===== src/rtl/syscall_unit.sv =====
// Console syscall helper: prints a signed decimal integer or a single byte over a
// valid/ready byte stream, or halts the CPU. Stalls the pipeline while it is busy.
module syscall_unit #(
  parameter int unsigned V0_PRINT_INT  = 1,
  parameter int unsigned V0_EXIT       = 10,
  parameter int unsigned V0_PRINT_CHAR = 11
) (
  input  logic        clk,
  input  logic        rst,
  input  logic        syscall,
  input  logic [31:0] v0,
  input  logic [31:0] a0,
  output logic [7:0]  tx_data,
  output logic        tx_valid,
  input  logic        tx_ready,
  output logic        stall,
  output logic        halted,
  output logic        bad_code
);

  localparam int unsigned NDIG = 10;
  localparam int unsigned CW   = 4;

  typedef enum logic [2:0] {
    IDLE, CONV, EMIT_SIGN, EMIT_DIG, EMIT_CHAR, HALT
  } state_t;

  state_t          state, state_n;
  logic            syscall_q;
  logic [31:0]     mag, mag_n, mag_div;
  logic [CW-1:0]   mag_mod;
  logic            neg, neg_n;
  logic [CW-1:0]   cnt, cnt_n, idx, idx_n, idx_m1;
  logic [CW-1:0]   dig_buf [NDIG];
  logic            dig_we;
  logic [7:0]      tx_data_n;
  logic            tx_valid_n, halted_n, bad_n;
  logic            accept;

  assign accept  = (state == IDLE) && syscall && !syscall_q;
  assign stall   = (state != IDLE) || accept;
  assign mag_div = mag / 32'd10;
  assign mag_mod = CW'(mag % 32'd10);
  assign idx_m1  = idx - CW'(1);

  // State and datapath registers
  always_ff @(posedge clk or posedge rst) begin
    if (rst) begin
      state     <= IDLE;
      syscall_q <= 1'b0;
      mag       <= '0;
      neg       <= 1'b0;
      cnt       <= '0;
      idx       <= '0;
      tx_data   <= '0;
      tx_valid  <= 1'b0;
      halted    <= 1'b0;
      bad_code  <= 1'b0;
      for (int i = 0; i < NDIG; i++) dig_buf[i] <= '0;
    end else begin
      state     <= state_n;
      syscall_q <= syscall;
      mag       <= mag_n;
      neg       <= neg_n;
      cnt       <= cnt_n;
      idx       <= idx_n;
      tx_data   <= tx_data_n;
      tx_valid  <= tx_valid_n;
      halted    <= halted_n;
      bad_code  <= bad_n;
      if (dig_we) dig_buf[cnt] <= mag_mod;
    end
  end

  // Next-state and next-output logic; tx_* are computed one cycle ahead
  always_comb begin
    state_n    = state;
    mag_n      = mag;
    neg_n      = neg;
    cnt_n      = cnt;
    idx_n      = idx;
    tx_data_n  = tx_data;
    tx_valid_n = 1'b0;
    halted_n   = halted;
    bad_n      = 1'b0;
    dig_we     = 1'b0;
    case (state)
      IDLE: begin
        if (accept) begin
          if (v0 == 32'(V0_PRINT_CHAR)) begin
            state_n    = EMIT_CHAR;
            tx_data_n  = a0[7:0];
            tx_valid_n = 1'b1;
          end else if (v0 == 32'(V0_PRINT_INT)) begin
            state_n = CONV;
            neg_n   = a0[31];
            mag_n   = a0[31] ? (~a0 + 32'd1) : a0;
            cnt_n   = '0;
          end else if (v0 == 32'(V0_EXIT)) begin
            state_n  = HALT;
            halted_n = 1'b1;
          end else begin
            bad_n = 1'b1;
          end
        end
      end
      CONV: begin
        dig_we = 1'b1;
        mag_n  = mag_div;
        cnt_n  = cnt + CW'(1);
        // The digit written on the final pass is the most significant one
        if (mag_div == 32'd0) begin
          idx_n      = cnt;
          tx_valid_n = 1'b1;
          if (neg) begin
            state_n   = EMIT_SIGN;
            tx_data_n = 8'h2D;
          end else begin
            state_n   = EMIT_DIG;
            tx_data_n = 8'h30 + {4'h0, mag_mod};
          end
        end
      end
      EMIT_SIGN: begin
        tx_valid_n = 1'b1;
        if (tx_ready) begin
          state_n   = EMIT_DIG;
          tx_data_n = 8'h30 + {4'h0, dig_buf[idx]};
        end
      end
      EMIT_DIG: begin
        tx_valid_n = 1'b1;
        if (tx_ready) begin
          if (idx == '0) begin
            state_n    = IDLE;
            tx_valid_n = 1'b0;
          end else begin
            idx_n     = idx_m1;
            tx_data_n = 8'h30 + {4'h0, dig_buf[idx_m1]};
          end
        end
      end
      EMIT_CHAR: begin
        tx_valid_n = 1'b1;
        if (tx_ready) begin
          state_n    = IDLE;
          tx_valid_n = 1'b0;
        end
      end
      HALT: begin
        halted_n = 1'b1;
      end
      default: state_n = IDLE;
    endcase
  end

endmodule

===== config.mk =====
export PLATFORM = asap7
export DESIGN_NAME = syscall_unit
export DESIGN_NICKNAME = d
export VERILOG_FILES = /design/src/rtl/syscall_unit.sv
export SDC_FILE = /design/constraint.sdc
export NUM_CORES = 1
export LEC_CHECK = 0
export ABC_CLOCK_PERIOD_IN_PS = 3730
export BUFFER_PORTS_ARGS = -buffer_cell BUFx4_ASAP7_75t_R
export CELL_PAD_IN_SITES_DETAIL_PLACEMENT = 1
export CELL_PAD_IN_SITES_GLOBAL_PLACEMENT = 1
export CORE_MARGIN = 1
export CORE_UTILIZATION = 45
export CORNER = WC
export DETAILED_ROUTE_END_ITERATION = 8
export PLACE_DENSITY_LB_ADDON = 0.1
export SETUP_SLACK_MARGIN = 2.0
export SLEW_MARGIN = 15
export SYNTH_ARGS = -nofsm -noshare
export SYNTH_HDL_FRONTEND = slang
export SYNTH_SLANG_ARGS = --single-unit

===== constraint.sdc =====
# times in ps, capacitances in fF
create_clock -name clk -period 3730 [get_ports clk]
set_clock_uncertainty 15 [all_clocks]
set_input_delay 746 -clock clk [delete_from_list [all_inputs] [get_ports clk]]
set_output_delay 746 -clock clk [all_outputs]
set_load 5 [all_outputs]

# ---- Word level (Yosys, flattened, before mapping)
# Cells that the tools add are included.
dict set report op_classes {
  bitwise 6
  reduce_logical 19
  div_mod_pow 2
  order_cmp 4
  n_addsub 6
  n_mux 59
  eq_ne 21
}
# operator count
set ops {}
lappend ops {{two-way mux 32 bit} 4}
lappend ops {{equality test 32 x 4 -> 1 bit (second input constant)} 2}
lappend ops {{one-hot mux 32 bit (2 select lines)} 1}
lappend ops {{two-way mux 8 bit} 6}
lappend ops {{two-way mux 4 bit} 11}
lappend ops {{bitwise mux 40 bit} 1}
lappend ops {{adder 32 x 1 -> 32 bit (second input constant)} 1}
lappend ops {{binary-select mux 4 bit (select 4 bit)} 2}
lappend ops {{divider 32 x 4 -> 32 bit (second input constant)} 1}
lappend ops {{equality test 32 x 1 -> 1 bit (second input constant)} 1}
lappend ops {{logical NOT 32 bit} 1}
lappend ops {{remainder unit 32 x 4 -> 32 bit (second input constant)} 1}
lappend ops {{NOT 32 bit} 1}
lappend ops {{one-hot mux 8 bit (4 select lines)} 1}
lappend ops {{two-way mux 3 bit} 9}
lappend ops {{adder 6 x 4 -> 7 bit (first input constant)} 3}
lappend ops {{inequality test 2 bit (second input constant)} 9}
lappend ops {{one-hot mux 3 bit (6 select lines)} 1}
lappend ops {{two-way mux 1 bit} 17}
lappend ops {{demux 4 bit (select 4 bit)} 1}
lappend ops {{one-hot mux 4 bit (2 select lines)} 2}
lappend ops {{greater-or-equal comparator 5 bit (second input constant)} 3}
lappend ops {{NOT 4 -> 5 bit} 3}
lappend ops {{AND reduction 4 bit} 3}
lappend ops {{other kinds (23)} 32}
dict set report word_totals {
  out_inout_bits 12
  in_bits 68
  ff_bits 96
}

# ---- Depth between registers and ports, before layout
dict set report depth {
  word_depth 9
  ltp_mapped 48
  depth_no_buf 37
}

# ---- Worst setup path before layout
# OpenSTA, ideal clock, no wires.
dict set report synth_path {
  kind {register to register}
  from {reg mag[26]}
  to {reg tx_data[2]}
  synth_period_minus_slack_ps 2236.1
  setup_slack_ps 1493.9
  t_arrival_ps 2181.8
  path_stages_with_launch 46
  n_path_buf 8
  cell_sequence {DFFASRHQNx1 -> INVx1 -> AND4x1 -> OA21x2 -> NOR3x1 -> OR3x1 -> OA31x2 -> AO32x1 -> BUFx3 -> AND4x2 -> OA211x2 -> OR5x1 -> OA21x2 -> AO22x1 -> OR3x1 -> OA33x2 -> OR3x1 -> AO221x1 -> [... 10 more ...] -> AOI211x1 -> BUFx3 -> AND5x1 -> AOI211x1 -> AND4x1 -> BUFx6f -> AND3x1 -> AOI21x1 -> AOI22x1 -> OA31x2 -> AND4x1 -> BUFx3 -> MAJx2 -> AOI221x1 -> AO31x2 -> BUFx2 -> AO21x1 -> AOI22x1}
}
dict set report synth_between {
  elab_chain_cells 5
  word_cells_on_any_way 9
  cone_classes {add/sub (1); div (2); eq/ne (1); mux (3); reduce/logical (2)}
}
# item line_no
set synth_rtl {}
lappend synth_rtl {{start: declaration} 30} ;# logic [31:0] mag, mag_n, mag_div;
lappend synth_rtl {{start signal: assignment} 63} ;# mag <= mag_n;
lappend synth_rtl {{remainder unit 32 x 4 -> 32 bit} 43} ;# assign mag_mod = CW'(mag % 32'd10);
lappend synth_rtl {{adder 6 x 4 -> 7 bit} 120} ;# tx_data_n = 8'h30 + {4'h0, mag_mod};
lappend synth_rtl {{two-way mux 7 bit} 115} ;# if (neg) begin
lappend synth_rtl {{two-way mux 8 bit} 112} ;# if (mag_div == 32'd0) begin
lappend synth_rtl {{one-hot mux 8 bit (4 select lines)} 87} ;# case (state)
lappend synth_rtl {{end signal: assignment} 67} ;# tx_data <= tx_data_n;
lappend synth_rtl {{end: declaration} 13} ;# output logic [7:0] tx_data,
# Parallel ways exist; a longest one is shown, timed or not. The select of a mux whose other input is x is not followed.
# A chain may end at the register's enable or synchronous reset.

# ---- Worst setup path after layout
dict set report layout_path {
  from {reg mag[26]}
  to {reg tx_data[0]}
}
# The elaborated chain is that of the path after synthesis.

==> results.md <==
- Antenna fix cells: 0
- Starting density of the core: 0.457
- Post-CTS resize count: 0
- DRT Pass-1 Iters: 4
- DRC: 0
- Async set-or-reset flop fraction in the synthesized netlist: 1.00
- Root Buffer: BUFx4
- Status: finished, final reports clean
- Tot GR Track Use: 0.111
- Hold-fix buffers, CTS: 0
- Largest net degree at the start of global routing: 51
- X dimension of the die: approximately 21 um
- Most Frequent Cell on Critical Path: AO221x1
- CTS Buf Count: 9
- Crit path max fanout: 16
- CP Data Required Time: 3786 ps
- Core area: between 300 and 400 um2
- Slowest CP cell: DFFASRHQNx1
- Placement Rows: 71
- Max clock buf depth: 2
- DRT Wirelength: ~4300 um
- Fin nets: between 1.5k and 2k
- Number of max-cap violations: 0
- Vias in the first global route: around 13k
- Clock latency on the worst-skew pair: ~100 ps
- Syn Inst Count: ~1.4k
- Hold Path Class: reg -> reg
- CTS clock-pin slew for the worst setup and hold paths: about 43 ps
- DR WL/cell: approximately 2.6 um
- Share of layout cells above drive strength 1: 0.328
- # setup viols final: 0
- Post-synth top flop: DFFASRHQNx1
- Fmax: around 0.37 GHz
- Remaining Overflow, GRT: 0
- Final ANT Viol Nets: 0
- Crit end category: flop
- Layout overhead on the synthesized area: 6.20%
- Syn_area_per_cell: about 0.12 um2
- Tmin final: 2730 ps
- H-tree depth: 3
- Die area: about 460 um2
- Total number of vias: 14.0k
- Top-level I/O count: 80
- CP max stage delay: 162 ps
- # port buffers: between 70 and 80
- Measured slew at the worst slew-check pin: between 200 and 300 ps
- Crit path launch type: flop
- CTS tree: done
- Commonest cells after routing, fill and taps aside: NAND2x1 (144), AO21x1 (123), OA21x2 (100)
- Cell variety after synth: 54
- Clk sink count: 96
- Drt initial violations: 371
- RSZ-0062 raised after global routing: false
- Fin. max-slew vios: 0
- WP data arrival: approximately 2800 ps
- YS warnings: 1
- # Post-CTS Setup Buffers: 0
- Die Y-Extent: around 21 um
- #FFs+latches synth: 96
- Fin crit share: 0.732
- Most common cell after layout, fill and taps aside: NAND2x1
- Setup CP Type: reg -> reg
- Global-route wire length before repair: 6710 um
- Setup TNS: 0 ps
- Slew Limit Headroom: 0.193
- Detail Placement HPWL: roughly 3100 um
- Register area share after synthesis: 0.214
- Hold Fails Final Rpt: 0
- Post-Syn Area: 170 um2
- RD Place Congestion: approximately 0.59
- Vias per std cell: 8.60
==> worst paths after layout <==
path                                    startpoint                       to  slack [ps]  depth (start not counted)
max                            mag[26]$_DFFE_PP0P_   tx_data[0]$_DFFE_PP0P_        1000                         37
min                        dig_buf[30]$_DFFE_PP0P_  dig_buf[30]$_DFFE_PP0P_          68                          1
max in group asynchronous                      rst   tx_data[2]$_DFFE_PP0P_        2826                          3
max reg2reg                    mag[26]$_DFFE_PP0P_   tx_data[0]$_DFFE_PP0P_        1000                         37
min in group asynchronous                      rst      mag[27]$_DFFE_PP0P_         666                          2
min reg2reg                dig_buf[30]$_DFFE_PP0P_  dig_buf[30]$_DFFE_PP0P_          68                          1
==> through the flow <==
step | setup slack, ps | cells | cell area (um2) | utilization | hold slack (ps)
after floorplan | 1494 | 1487 | 174 | - | 65.3
after global placement | 1079 | 1611 | 178 | 0.480 | 68.9
after detailed placement | 1038 | 1611 | 178 | 0.480 | 69.1
after CTS | 1029 | 1627 | 180 | 0.485 | 68.5
after global routing | 916 | 1629 | 180 | 0.486 | 70.7
final | 1000 | 1629 | 180 | 0.486 | 67.9
==> synthesized netlist by cell type (all sizes together) (7+ instances only) <==
master / count / area share
AOI21: 32 / 0.022
OR3: 72 / 0.037
AOI221: 9 / 0.011
AND4: 41 / 0.025
OAI22: 7 / 0.0060
AND5: 14 / 0.011
AOI211: 20 / 0.021
OA21: 100 / 0.060
AO31: 7 / 0.0096
MAJ: 10 / 0.0077
DFFASRHQN: 96 / 0.21
AND2: 81 / 0.043
AO21: 123 / 0.063
INV: 81 / 0.021
OA211: 64 / 0.044
OR5: 13 / 0.0089
NOR2: 36 / 0.019
XOR2: 10 / 0.0094
XNOR2: 30 / 0.028
AO22: 10 / 0.0079
AO221: 19 / 0.016
OAI21: 38 / 0.026
BUF: 106 / 0.050
AOI22: 13 / 0.011
OR2: 23 / 0.012
AO32: 18 / 0.012
NOR3: 13 / 0.013
NAND2: 148 / 0.078
OA31: 15 / 0.019
OR4: 33 / 0.020
AND3: 77 / 0.040
==> layer usage <==
metal / vias to the layer above / GRT usage / routed length (um)
M7: - / 0 / 0
M6: 0 / 0 / 0
M5: 0 / 0.0169 / 90
M4: 104 / 0.0144 / 316
M3: 695 / 0.229 / 2150
M2: 7938 / 0.275 / 1720
M1: 5270 / - / -
==> final cells by class <==
cell class / instances / area (um2)
tie cells: 96 / 4.20
flip-flops and latches: 96 / 36.4
multi-input cells: 1108 / 121
inverters: 81 / 3.66
fillers: 2571 / 191
repair buffers: 90 / 9.01
clock buffers: 12 / 1.44
well taps: 142 / 4.14
clock inverters: 4 / 0.321
==> state kept, by name (all words and copies together), names as in the netlist <==
signal / count
dig_buf: 40
mag: 32
tx_data: 8
cnt: 4
idx: 4
state: 3
bad_code: 1
halted: 1
neg: 1
syscall_q: 1
tx_valid: 1
==> cell families after synthesis <==
kind of cell             after synthesis  synth area share
AO/OA/AOI/OAI                        502             0.358
XOR/XNOR                              40            0.0378
adder cells (fa/ha/maj)               10           0.00772
buffers and inverters                187            0.0717
flip-flops                            96             0.214
other                                  1          0.000257
AND/OR/NAND/NOR                      556             0.310
==> critical path, delay by kind of cell, from the launching register on <==
family,cells,cell delay (ps)
flip-flops,1,162
XOR/XNOR,1,78
AO/OA/AOI/OAI,20,1350
AND/OR/NAND/NOR,15,975
buffers and inverters,1,97
Power is left out: the tool's default activity adds up to more than one toggle a clock period on the data nets, which glitch-free logic cannot reach.
